## src/rtl/led_status_if.sv

```systemverilog
// Bundles the per-channel configuration, activity events and status outputs of
// the LED/uptime controller so the top level can pass them as one port.
interface led_status_if #(
    parameter int unsigned CHANNELS = 2
);
    logic [2*CHANNELS-1:0]  mode;
    logic [16*CHANNELS-1:0] blink_half_ms;
    logic [CHANNELS-1:0]    act_pulse;
    logic [CHANNELS-1:0]    led_out;
    logic                   ms_tick;
    logic                   sec_tick;
    logic [31:0]            uptime_seconds;

    modport master (
        output mode, blink_half_ms, act_pulse,
        input  led_out, ms_tick, sec_tick, uptime_seconds
    );

    modport slave (
        input  mode, blink_half_ms, act_pulse,
        output led_out, ms_tick, sec_tick, uptime_seconds
    );
endinterface

```

## src/rtl/led_status_ctrl.sv

```systemverilog
// Multi-channel status-LED controller (off/on/blink/activity) sharing one
// millisecond prescaler that also drives a seconds tick and uptime counter.
//
// Activity FSM states:
//   state    | meaning
//   ACT_IDLE | LED dark, waiting for an act_pulse
//   ACT_ON   | LED lit for STRETCH_MS ticks, further pulses set pending
//   ACT_GAP  | LED forced dark for GAP_MS ticks, then replay if pending
module led_status_ctrl #(
    parameter int unsigned CLK_FREQ_HZ = 125000000,
    parameter int unsigned CHANNELS    = 2,
    parameter int unsigned STRETCH_MS  = 50,
    parameter int unsigned GAP_MS      = 30,
    parameter bit          ACTIVE_LOW  = 1'b1
) (
    input  logic        clk,
    input  logic        rst_n,
    led_status_if.slave bus
);
    localparam int unsigned   DIV     = CLK_FREQ_HZ / 1000;
    localparam int unsigned   DW      = $clog2(DIV);
    localparam logic [DW-1:0] DIV_MAX = DW'(DIV - 1);
    localparam logic [15:0]   STRETCH = 16'(STRETCH_MS);
    localparam logic [15:0]   GAP     = 16'(GAP_MS);

    typedef enum logic [1:0] {ACT_IDLE, ACT_ON, ACT_GAP} act_state_e;

    logic [DW-1:0] div_q;
    logic [9:0]    ms_q;
    logic [31:0]   uptime_q;
    logic          ms_tick;
    logic          sec_tick;

    // Ticks decode registered counters only, so they are single-cycle and clean.
    assign ms_tick  = (div_q == DIV_MAX);
    assign sec_tick = ms_tick && (ms_q == 10'd999);

    always_ff @(posedge clk or negedge rst_n) begin
        if (!rst_n) begin
            div_q    <= '0;
            ms_q     <= '0;
            uptime_q <= '0;
        end else begin
            if (ms_tick) begin
                div_q <= '0;
                ms_q  <= (ms_q == 10'd999) ? 10'd0 : ms_q + 10'd1;
            end else begin
                div_q <= div_q + 1'b1;
            end
            if (sec_tick) begin
                uptime_q <= uptime_q + 32'd1;
            end
        end
    end

    assign bus.ms_tick        = ms_tick;
    assign bus.sec_tick       = sec_tick;
    assign bus.uptime_seconds = uptime_q;

    for (genvar i = 0; i < CHANNELS; i++) begin : g_ch
        logic [1:0]  mode_in, mode_q;
        logic [15:0] half_in, half_eff;
        logic [15:0] blink_cnt_q, blink_cnt_d;
        logic        blink_ph_q, blink_ph_d;
        act_state_e  act_q, act_d;
        logic [15:0] rem_q, rem_d;
        logic        pend_q, pend_d;
        logic        act_in, changed, lit, led_q;

        assign mode_in  = bus.mode[2*i +: 2];
        assign half_in  = bus.blink_half_ms[16*i +: 16];
        assign half_eff = (half_in == 16'd0) ? 16'd1 : half_in;
        assign act_in   = bus.act_pulse[i];
        assign changed  = (mode_in != mode_q);

        // >= rather than == so a live shrink of the half-period cannot overrun.
        always_comb begin
            blink_cnt_d = blink_cnt_q;
            blink_ph_d  = blink_ph_q;
            if (changed || mode_q != 2'b10) begin
                blink_cnt_d = '0;
                blink_ph_d  = 1'b1;
            end else if (ms_tick) begin
                if (blink_cnt_q >= half_eff - 16'd1) begin
                    blink_cnt_d = '0;
                    blink_ph_d  = ~blink_ph_q;
                end else begin
                    blink_cnt_d = blink_cnt_q + 16'd1;
                end
            end
        end

        always_comb begin
            act_d  = act_q;
            rem_d  = rem_q;
            pend_d = pend_q;
            if (changed || mode_q != 2'b11) begin
                act_d  = ACT_IDLE;
                rem_d  = '0;
                pend_d = 1'b0;
            end else begin
                case (act_q)
                    ACT_IDLE: begin
                        if (act_in) begin
                            act_d = ACT_ON;
                            rem_d = STRETCH;
                        end
                    end
                    ACT_ON: begin
                        if (act_in) pend_d = 1'b1;
                        if (ms_tick) begin
                            if (rem_q == 16'd1) begin
                                act_d = ACT_GAP;
                                rem_d = GAP;
                            end else begin
                                rem_d = rem_q - 16'd1;
                            end
                        end
                    end
                    ACT_GAP: begin
                        if (ms_tick && rem_q == 16'd1) begin
                            pend_d = 1'b0;
                            if (pend_q || act_in) begin
                                act_d = ACT_ON;
                                rem_d = STRETCH;
                            end else begin
                                act_d = ACT_IDLE;
                                rem_d = '0;
                            end
                        end else begin
                            if (act_in) pend_d = 1'b1;
                            if (ms_tick) rem_d = rem_q - 16'd1;
                        end
                    end
                    default: begin
                        act_d  = ACT_IDLE;
                        rem_d  = '0;
                        pend_d = 1'b0;
                    end
                endcase
            end
        end

        // Driven from the registered mode, giving the two-cycle mode-to-pin latency.
        always_comb begin
            case (mode_q)
                2'b00:   lit = 1'b0;
                2'b01:   lit = 1'b1;
                2'b10:   lit = blink_ph_q;
                default: lit = (act_q == ACT_ON);
            endcase
        end

        always_ff @(posedge clk or negedge rst_n) begin
            if (!rst_n) begin
                mode_q      <= 2'b00;
                blink_cnt_q <= '0;
                blink_ph_q  <= 1'b1;
                act_q       <= ACT_IDLE;
                rem_q       <= '0;
                pend_q      <= 1'b0;
                led_q       <= ACTIVE_LOW;
            end else begin
                mode_q      <= mode_in;
                blink_cnt_q <= blink_cnt_d;
                blink_ph_q  <= blink_ph_d;
                act_q       <= act_d;
                rem_q       <= rem_d;
                pend_q      <= pend_d;
                led_q       <= lit ^ ACTIVE_LOW;
            end
        end

        assign bus.led_out[i] = led_q;
    end
endmodule
```

## src/flat_wrapper.sv

```systemverilog
// flat-port wrapper written by rule: the top's interface ports become plain ports
module led_status_ctrl_flat 
#(
    parameter int unsigned CLK_FREQ_HZ = 125000000,
    parameter int unsigned CHANNELS    = 2,
    parameter int unsigned STRETCH_MS  = 50,
    parameter int unsigned GAP_MS      = 30,
    parameter bit          ACTIVE_LOW  = 1'b1
)
  (clk, rst_n, bus_mode, bus_blink_half_ms, bus_act_pulse, bus_led_out, bus_ms_tick, bus_sec_tick, bus_uptime_seconds);
  led_status_if #(.CHANNELS(CHANNELS)) bus_i ();
  input  logic clk;
  input  logic rst_n;
  input wire logic [$bits(bus_i.mode)-1:0] bus_mode;
  input wire logic [$bits(bus_i.blink_half_ms)-1:0] bus_blink_half_ms;
  input wire logic [$bits(bus_i.act_pulse)-1:0] bus_act_pulse;
  output wire logic [$bits(bus_i.led_out)-1:0] bus_led_out;
  output wire logic [$bits(bus_i.ms_tick)-1:0] bus_ms_tick;
  output wire logic [$bits(bus_i.sec_tick)-1:0] bus_sec_tick;
  output wire logic [$bits(bus_i.uptime_seconds)-1:0] bus_uptime_seconds;
  assign bus_i.mode = bus_mode;
  assign bus_i.blink_half_ms = bus_blink_half_ms;
  assign bus_i.act_pulse = bus_act_pulse;
  assign bus_led_out = bus_i.led_out;
  assign bus_ms_tick = bus_i.ms_tick;
  assign bus_sec_tick = bus_i.sec_tick;
  assign bus_uptime_seconds = bus_i.uptime_seconds;
  led_status_ctrl #(.CLK_FREQ_HZ(CLK_FREQ_HZ), .CHANNELS(CHANNELS), .STRETCH_MS(STRETCH_MS), .GAP_MS(GAP_MS), .ACTIVE_LOW(ACTIVE_LOW)) u_core (.clk(clk), .rst_n(rst_n), .bus(bus_i));
endmodule
```

## config.mk

```make
export PLATFORM = ihp-sg13g2
export DESIGN_NAME = led_status_ctrl_flat
export DESIGN_NICKNAME = d
export VERILOG_FILES = /design/src/rtl/led_status_if.sv /design/src/rtl/led_status_ctrl.sv /design/src/flat_wrapper.sv
export SDC_FILE = /design/constraint.sdc
export NUM_CORES = 1
export LEC_CHECK = 0
export ABC_AREA = 1
export BUFFER_PORTS_ARGS = -buffer_cell sg13g2_buf_2
export CAP_MARGIN = 20
export CORE_MARGIN = 22
export CORE_UTILIZATION = 45
export DETAILED_ROUTE_END_ITERATION = 6
export PLACE_DENSITY = 0.74
export SLEW_MARGIN = 20
export SYNTH_ARGS = -nofsm -noshare
export SYNTH_HDL_FRONTEND = slang
export SYNTH_SLANG_ARGS = --single-unit
```

## constraint.sdc

```tcl
create_clock -name clk -period 5.35 [get_ports clk]
set_clock_uncertainty 0.15 [all_clocks]
set_input_delay 0.535 -clock clk [delete_from_list [all_inputs] [get_ports clk]]
set_output_delay 0.535 -clock clk [all_outputs]
set_load 0.01 [all_outputs]
```

==> results.toml, run 1 <==
[final_layout]
layout.cells.non_filler = 1116
drive_gt1_share_pct = 13.4
fillers = 1709
final_nets = 1149
area_growth_syn_to_layout_pct = 17.1
multi_input_area_sq_um = 6110
diodes = 0
ff_latch_area_sq_um = 6710

[clock_tree]
cts_setup_buffers = 0
clk_pin_slew_ns = 0.02
cts_buffer_depth = 3
clk_latency_ns = 0.36
post_cts_resized = 0
clock-root-buffer = "buf_8"
cts-htree-levels = 5
hold_buffers = 0
cts_buffers = 49
cts_tree = "done"
cts_num_sinks = 137

[run]
maxCapViolations = 0

[global_routing]
grt_overflow = 0
grt_pass1_vias = 6381
grt_max_degree = 17
antenna_found_initial = 0
grt_use_total_pct = 6.40
grt_first_pass_wirelength_mm = 37.1

[setup_path]
critPathLaunchType = "flop"
reg2reg_to = "u_core.bus.uptime_seconds[23]$_DFFE_PN0P_"
crit_start = "u_core.div_q[10]$_DFF_PN0_"
worstRegToRegCells = 16
required_ns = 5.44
worstPathArrival_ns = 3.02
cp_max_fo = 8
worstSetupPathType = "flop to flop"
rr_startpoint = "u_core.div_q[10]$_DFF_PN0_"
end_kind = "flop"
ff2ff_setup_slack_ns = 2.42

[power]
ir_worst_vdd_mv = 4.85
power.leakage_nw = 980
p_per_area_nw_per_um2 = 170

[sta]
finalSetupViolCount = 0
maxSlewViolCount = 0
maxClockFrequency_ghz = 0.342
final.setup.worst_slack_ns = 2.42
worstMarginPinSlew_ns = 0.429
timing.final.crit_share_pct = 54.7
max_slew_margin_pct = 82.9
rsz0062_at_grt = "no"
setup_tns_ns = 0
layout_min_cycle_time_ns = 2.93
worst_hold_slack_ns = 0.115
hold_viol_final = 0
drv_fanout = 1

[min_path]
min_delay_worst_endpoint = "u_core.g_ch[1].mode_q[0]$_DFF_PN0_"
whs_path_depth = 1
min_path_type = "primary input to flop"
hp-start = "bus_mode[2]"

[detailed_routing]
first_pass_iters = 4
wl_metal2_mm = 12.1
wl_metal3_mm = 9.77
routed-via-count = 6285
metal4_length_microns = 475
wl_mm = 22.4
drt_iter0_markers = 202
ant_nets = 0
wl_per_cell_microns = 20.0
drt-vias-per-instance = 5.63
post-route-drc-count = 0

[synthesis]
synth_cell_types = 32
synth_area_sq_um = 13800
netlist_instances = 963
synth_top_area_share_pct = 48.7
ys_seq_elements = 137
synth_ff_type = "dfrbpq_1"
avgSynthCellArea_sq_um = 14.3
netlist_top_cells_count = "156 x nor2_1, 151 x inv_1, 144 x nand2_1"
synth_nets = 1003
synth_top_cell_by_area = "dfrbpq_1"
ys.warnings.count = 1
synth_most_common_cell = "nor2_1"
seq_area_frac_synth_pct = 48.7
synthTopCellsByArea = "dfrbpq_1 49%, nor2_1 8.2%, nand2_1 7.6%"

[placed_design]
dp_hpwl_mm = 17.2
port_buffers = 75
pre_cts_slack_ns = 2.43
place_congestion = 0.543
dp_cells = 1058

[floorplanning]
die_w_microns = 219
dieHeight_microns = 219
rows = 46
die_area_sq_um = 48000
coreArea_sq_um = 30400
pin_count = 76
well_tap_count = 0
start_util_pct = 45.4

[run_status]
violations = "fanout limit"
status = "complete, but fails checks"
cell type report:
class                      instances  share of cell area (%)
inverter                         156                    5.48
clock buffer                      49                    9.32
multi-input combinational        661                    37.8
sequential                       137                    41.6
clock inverter                     9                   0.303
timing repair buffer             104                    5.52
worst max-delay path, cell delays in order, from the launching register on:
cell and delay (ns):
dfrbpq_1 0.21, nor2_1 0.10, nand3_1 0.12, nor3_2 0.12, nand2_2 0.10, buf_1 0.27
inv_16 0.05, nand2_2 0.08, nor3_2 0.16, nand3_1 0.22, nor4_2 0.18, nand2_2 0.10
nor4_2 0.28, nand4_1 0.33, or2_1 0.18, nor2_2 0.07, xnor2_1 0.09
power breakdown:
group | switching, mW | total [mW] | internal, mW
logic | 0.0554 | 0.0876 | 0.0321
registers | 0.00393 | 1.40 | 1.39
clock network | 0.369 | 1.26 | 0.890
total | 0.429 | 2.74 | 2.32
sequential cells by signal (all words and copies together), names as in the netlist:
signal,count
u_core.bus.uptime_seconds,32
u_core.g_ch.rem_q,32
u_core.g_ch.blink_ph_q,2
u_core.g_ch.led_q,2
u_core.div_q,17
u_core.g_ch.blink_cnt_q,32
u_core.g_ch.mode_q,4
u_core.ms_q,10
u_core.g_ch.act_q,4
u_core.g_ch.pend_q,2
cell usage in the layout (no fill, tap or decap), types with 3 or more instances in the layout:
cell and n:
nor4_2 3, inv_1 160, buf_16 16, buf_2 75, inv_2 4, nand2_1 144
xor2_1 13, nand3b_1 8, a22oi_1 16, a21oi_1 57, or2_1 5, xnor2_1 69
nand4_1 12, nor4_1 13, nand2_2 8, dfrbpq_1 137, nand3_1 47, o21ai_1 33
buf_8 33, nand2b_1 16, buf_1 29, nor3_1 26, nor2_2 6, nor2_1 156
nor2b_1 21
through the flow:
step                      area [sq um]  power, mW  util, %
after floorplan                  13800       1.46        -
after global placement           14600       1.49     48.0
after detailed placement         14600       1.50     48.0
after CTS                        16100       2.76     53.1
after global routing             16100       2.82     53.1
final                            16100       2.74     53.1
worst max-delay path by stage:
stage | end | slack, ns
6_report | u_core.bus.uptime_seconds[23]$_DFFE_PN0P_ | 2.42
2_1_floorplan | u_core.g_ch[0].blink_cnt_q[9]$_DFFE_PN0P_ | 2.92
3_5_place_dp | u_core.bus.uptime_seconds[23]$_DFFE_PN0P_ | 2.43
4_1_cts | u_core.bus.uptime_seconds[23]$_DFFE_PN0P_ | 2.40
5_1_grt | u_core.bus.uptime_seconds[23]$_DFFE_PN0P_ | 2.08
3_3_place_gp | u_core.bus.uptime_seconds[23]$_DFFE_PN0P_ | 2.52
per-layer routing:
layer	up-vias	track usage (%)	part of all wire, %
Metal1	3467	-	-
Metal2	2718	16.1	54
Metal3	100	10.1	44
Metal4	0	0.0278	2.1
Metal5	-	0	0
cells by family (layout without fill, tap and decap cells):
group	count (synthesis)	count (layout)	share of synthesized area, %
buf+inv	165	318	7.03
flops	137	137	48.7
simple gates	470	470	28.1
compound gates	108	108	7.38
xor+xnor	82	82	8.63
mux	1	1	0.132
Power figures use the tool's default switching activity.
==> run 2: changes to the inputs <==
- ABC_AREA: 1 -> 0
- PLACE_DENSITY: 0.74 -> 0.75
- clock period: 5.35 -> 2.6 ns (I/O delays scaled with it)
==> run 2 against run 1 <==
Net effect:
- the flow still finishes with violations (fanout limit)
- global-route usage rose by 0.33 points
- fmax up 24%
- power rose by 110%
- critical path type unchanged
- flip-flop and latch count is the same
- utilization shrank 1.1 points
- hold slack better by 0.014 ns
- non-clock buffer count grew 30
- setup slack lost 2.2 ns
==> results.toml, run 2 <==
[sta]
rsz0062_at_grt = "no"
drv_fanout = 1
max_slew_margin_pct = 82.7
timing.final.crit_share_pct = 91.0
layout_min_cycle_time_ns = 2.37
maxSlewViolCount = 0
worstMarginPinSlew_ns = 0.433
finalSetupViolCount = 0
setup_tns_ns = 0
hold_viol_final = 0
final.setup.worst_slack_ns = 0.234
maxClockFrequency_ghz = 0.423

[setup_path]
required_ns = 2.70
worstSetupPathType = "flop to flop"
end_kind = "flop"
cp_max_fo = 5
worstPathArrival_ns = 2.47
reg2reg_to = "u_core.bus.uptime_seconds[31]$_DFFE_PN0P_"
worstRegToRegCells = 9
critPathLaunchType = "flop"
ff2ff_setup_slack_ns = 0.23
rr_startpoint = "u_core.div_q[6]$_DFF_PN0_"

[clock_tree]
cts_buffer_depth = 3
clock-root-buffer = "buf_8"
clk_latency_ns = 0.37
clk_pin_slew_ns = 0.02
cts_buffers = 49
cts-htree-levels = 5
cts_tree = "done"
cts_num_sinks = 137
cts_setup_buffers = 0

[floorplanning]
die_w_microns = 229
dieHeight_microns = 229
die_area_sq_um = 52500
well_tap_count = 0
coreArea_sq_um = 33500
start_util_pct = 46.0
rows = 48
pin_count = 76

[placed_design]
dp_hpwl_mm = 20.0
port_buffers = 75
place_congestion = 0.502
dp_cells = 1079
place_area_sq_um = 15800
pre_cts_slack_ns = 0.162

[detailed_routing]
routed-via-count = 7313
first_pass_iters = 4
post-route-drc-count = 0
wl_mm = 26.6
drt-vias-per-instance = 6.39
wl_per_cell_microns = 23.2
drt_iter0_markers = 355
ant_nets = 0

[synthesis]
synth_ff_type = "dfrbpq_1"
synthSimpleGateAreaFrac_pct = 28.3
synth_comb_area_leader = "simple AND/OR/NAND/NOR gates"
ys.warnings.count = 1
synth_top_cell_by_area = "dfrbpq_1"
synth_area_sq_um = 15400
synth_most_common_cell = "dfrbpq_1"
synth_cell_types = 32
seq_area_frac_synth_pct = 43.5
ys_seq_elements = 137
synth-compound-area-share_pct = 13.0
avgSynthCellArea_sq_um = 14.8
synthTopCellsByArea = "dfrbpq_1 44%, xnor2_1 5.6%, o21ai_1 4.6%"
synth_nets = 1083
synthXorXnorAreaFrac_pct = 8.38
netlist_instances = 1043
synth_top_area_share_pct = 43.5
netlist_top_cells_count = "137 x dfrbpq_1, 96 x nand2_1, 93 x nor2_1"
synthMuxAreaShare_pct = 0.471

[global_routing]
grt_pass1_vias = 7346
antenna_found_initial = 0
grt_max_degree = 17
grt_overflow = 0
grt_use_total_pct = 6.73
grt_first_pass_wirelength_mm = 43.2

[final_layout]
fillers = 1899
layout.cells.non_filler = 1144
diodes = 0
final_nets = 1177
final_area_sq_um = 17500
final_cell_mix = "137 x dfrbpq_1, 96 x nand2_1, 93 x nor2_1, 78 x o21ai_1, 77 x buf_2"
area_growth_syn_to_layout_pct = 13.3
drive_gt1_share_pct = 12.0
multi_input_area_sq_um = 7730
ff_latch_area_sq_um = 6710
layout_commonest_cell = "dfrbpq_1"

[min_path]
min_delay_worst_endpoint = "u_core.bus.uptime_seconds[31]$_DFFE_PN0P_"
hp-start = "u_core.bus.uptime_seconds[31]$_DFFE_PN0P_"
min_path_type = "flop to flop"
whs_path_depth = 1

[power]
ir_worst_vdd_mv = 4.14
p_per_area_nw_per_um2 = 323
power.leakage_nw = 1100
p_total_mw = 5.64

[run_status]
violations = "fanout limit"
status = "complete, but fails checks"

[run]
maxCapViolations = 0
==> run 2: changes by cell type in the layout (fill, tap and decap cells not counted), moves of 12 or more <==
cell / delta
xor2_1: +16
nor2_1: -63
buf_1: +21
nand2b_1: +12
nand2_1: -48
a221oi_1: +14
nand4_1: +13
or4_1: +14
a21o_1: +25
o21ai_1: +45
and2_1: +18
inv_1: -98
==> run 2: how the worst max path moves through the flow <==
stage | slack [ns] | depth (start not counted) | end | start
floorplan | 0.40 | 14 | u_core.g_ch[1].blink_cnt_q[10]$_DFFE_PN0P_ | bus_blink_half_ms[18]
global placement | 0.21 | 11 | u_core.g_ch[0].blink_cnt_q[11]$_DFFE_PN0P_ | bus_blink_half_ms[7]
detailed placement | 0.16 | 11 | u_core.g_ch[0].blink_cnt_q[2]$_DFFE_PN0P_ | bus_blink_half_ms[7]
CTS | 0.20 | 7 | bus_sec_tick | u_core.div_q[0]$_DFF_PN0_
global route | 0.04 | 9 | u_core.bus.uptime_seconds[31]$_DFFE_PN0P_ | u_core.div_q[6]$_DFF_PN0_
finish | 0.23 | 9 | u_core.bus.uptime_seconds[31]$_DFFE_PN0P_ | u_core.div_q[6]$_DFF_PN0_
==> run 2: routing by layer <==
| metal | routed length (microns) | track usage, % | part of all wire (%) | vias to the layer above |
|---|---|---|---|---|
| Metal1 | - | - | - | 3879 |
| Metal2 | 14500 | 17.2 | 55 | 3304 |
| Metal3 | 11500 | 10.5 | 43 | 130 |
| Metal4 | 512 | 0.0255 | 1.9 | 0 |
| Metal5 | 0 | 0 | 0 | - |
==> run 2: kinds of logic after synthesis <==
| family | after synthesis |
|---|---|
| AO/OA/AOI/OAI | 197 |
| AND/OR/NAND/NOR | 472 |
| multiplexers | 4 |
| XOR/XNOR | 89 |
| flip-flops | 137 |
| buffers and inverters | 144 |
==> run 2: final cells by class <==
class | instances | area share, %
Clock buffer | 49 | 8.61
Clock inverter | 9 | 0.281
Multi-Input combinational cell | 762 | 44.3
Inverter | 53 | 1.65
Timing Repair Buffer | 134 | 6.73
Sequential cell | 137 | 38.4
==> run 2: metrics by stage <==
stage	hold slack, ns	util (%)
floorplan	0.117	-
global placement	0.130	47.1
detailed placement	0.124	47.1
CTS	0.131	52.1
global route	0.137	52.1
finish	0.129	52.1
==> run 2: what timing repair did <==
action                    CTS  global route
gates resized for setup     0             0
hold buffers                7             0
hold endpoints to repair    8             0
==> run 2: report_power, final <==
part | internal (mW) | switching [mW]
clock network | 1.83 | 0.753
registers | 2.86 | 0.00783
logic | 0.0738 | 0.116
total | 4.77 | 0.877
==> run 2: critical path, cell delays in order (launching register included) <==
cell,delay (ns)
dfrbpq_1,0.22
nor2b_2,0.15
nand4_1,0.22
nor4_2,0.27
nand4_1,0.25
nor4_2,0.27
nand4_1,0.23
nor4_2,0.21
nand4_1,0.18
xnor2_1,0.11
==> run 3: changes to the inputs <==
- BUFFER_PORTS_ARGS: -buffer_cell sg13g2_buf_2 -> default
- DONT_BUFFER_PORTS: default -> 1
- PLACE_DENSITY: 0.75 -> 0.73
==> run 3 against run 2 <==
Net effect:
- the flow still finishes with violations (fanout limit)
- utilization fell by 1.9 points
- combinational power decreased by 19%
- non-clock buffer count shrank 70
- flip-flop and latch count is the same
- register-to-register slack better by 0.03 ns
- routed wire length rose by 0.12%
- count of clock-buffer cells in the layout stayed put
- setup slack improved by 0.032 ns
- power shrank 0.39%
- cell count shrank 6.1%
- fmax up 1.4%
- critical path type unchanged
==> results.toml, run 3 (synthesis results as in run 2) <==
[floorplanning]
start_util_pct = 46.0
die_area_sq_um = 52500
die_w_microns = 229
dieHeight_microns = 229
well_tap_count = 0
rows = 48
coreArea_sq_um = 33500
pin_count = 76

[run_status]
violations = "fanout limit"
status = "complete, but fails checks"

[final_layout]
layout_commonest_cell = "dfrbpq_1"
area_growth_syn_to_layout_pct = 9.19
fillers = 1926
final_nets = 1107
ff_latch_area_sq_um = 6710
diodes = 0
drive_gt1_share_pct = 5.77
multi_input_area_sq_um = 7730
final_area_sq_um = 16800
final_cell_mix = "137 x dfrbpq_1, 96 x nand2_1, 93 x nor2_1, 78 x o21ai_1, 62 x inv_1"

[sta]
maxSlewViolCount = 0
max_slew_margin_pct = 82.9
hold_viol_final = 0
worstMarginPinSlew_ns = 0.428
setup_tns_ns = 0
drv_fanout = 1
maxClockFrequency_ghz = 0.428
finalSetupViolCount = 0
timing.final.crit_share_pct = 89.8
rsz0062_at_grt = "no"
layout_min_cycle_time_ns = 2.33

[global_routing]
grtUsagemetal3_pct = 10.7
grt_first_pass_wirelength_mm = 41.6
grt_use_total_pct = 6.57
grt_max_degree = 57
antenna_found_initial = 0
grt_overflow = 0
grt_pass1_vias = 6879
grt-busiest-layer = "Metal2"
metal2_usage_pct = 16.2
use_metal4_pct = 0.00849

[setup_path]
required_ns = 2.70
end_kind = "flop"
worstPathArrival_ns = 2.43
critPathLaunchType = "flop"
cp_max_fo = 5
worstSetupPathType = "flop to flop"

[power]
power.leakage_nw = 1130
ir_worst_vdd_mv = 13.9
p_per_area_nw_per_um2 = 334

[detailed_routing]
post-route-drc-count = 0
ant_nets = 0
routed-via-count = 7036
drt-vias-per-instance = 6.55
drt_iter0_markers = 336
wl_mm = 26.6
wl_per_cell_microns = 24.8
first_pass_iters = 5

[clock_tree]
cts_tree = "done"
clk_latency_ns = 0.37
cts_buffers = 49
clk_pin_slew_ns = 0.02
cts-htree-levels = 5
clock-root-buffer = "buf_8"
cts_buffer_depth = 3
cts_num_sinks = 137

[run]
maxCapViolations = 0

[placed_design]
place_congestion = 0.508
place_area_sq_um = 15000
port_buffers = 0
dp_hpwl_mm = 18.4

[min_path]
min_path_type = "primary input to flop"
run 3: critical path, cell delays in order (launching register included):
cell and delay (ns):
dfrbpq_1 0.22, nor2b_2 0.14, nand4_1 0.21, nor4_2 0.25
nand4_1 0.24, nor4_2 0.25, nand4_1 0.16, buf_2 0.11
nor4_2 0.19, nand4_1 0.18, xnor2_1 0.11
run 3: area by class of cell:
cell class                 count  share of cell area [%]
sequential                   137                    39.9
inverter                      53                    1.71
clock inverter                 9                   0.291
multi-input combinational    762                    45.9
timing repair buffer          64                    3.27
clock buffer                  49                    8.94
run 3: worst paths after layout:
check | cells after the start | start | endpoint | slack [ns]
max in group asynchronous | 4 | rst_n | u_core.g_ch[0].blink_cnt_q[11]$_DFFE_PN0P_ | 1.22
min | 3 | bus_mode[3] | u_core.g_ch[1].act_q[0]$_DFFE_PN0P_ | 0.03
min reg2reg | 1 | u_core.div_q[2]$_DFF_PN0_ | u_core.div_q[2]$_DFF_PN0_ | 0.15
max | 10 | u_core.div_q[6]$_DFF_PN0_ | u_core.bus.uptime_seconds[31]$_DFFE_PN0P_ | 0.27
max reg2reg | 10 | u_core.div_q[6]$_DFF_PN0_ | u_core.bus.uptime_seconds[31]$_DFFE_PN0P_ | 0.27
min in group asynchronous | 2 | rst_n | u_core.g_ch[0].rem_q[4]$_DFFE_PN0P_ | 0.38
run 3: metrics by stage:
stage	power [mW]	hold slack [ns]	cells	utilization, %	setup WS, ns
after floorplan	3.00	0.117	1043	-	0.397
after global placement	3.00	0.130	982	44.6	0.252
after detailed placement	3.00	0.144	982	44.6	0.154
after CTS	5.64	0.0130	1049	49.7	0.153
after global routing	5.77	0.0385	1074	50.2	0.0218
final	5.62	0.0269	1074	50.2	0.266
run 3: report_power, final:
group,total [mW],switching (mW),internal [mW]
logic,0.154,0.0955,0.0589
registers,2.87,0.00784,2.86
clock network,2.60,0.766,1.83
total,5.62,0.869,4.75
run 3: per-layer routing:
metal / routed length [microns] / vias up
Metal5: 0 / -
Metal4: 430 / 0
Metal3: 11900 / 99
Metal2: 14300 / 3195
Metal1: - / 3742
run 3: timing repair:
action                                  4_1_cts  5_1_grt
hold buffers                                  9        0
gates resized for setup                       0        0
endpoints found under the setup margin        0        5
setup buffers                                 0        3
endpoints found under the hold margin        44        0
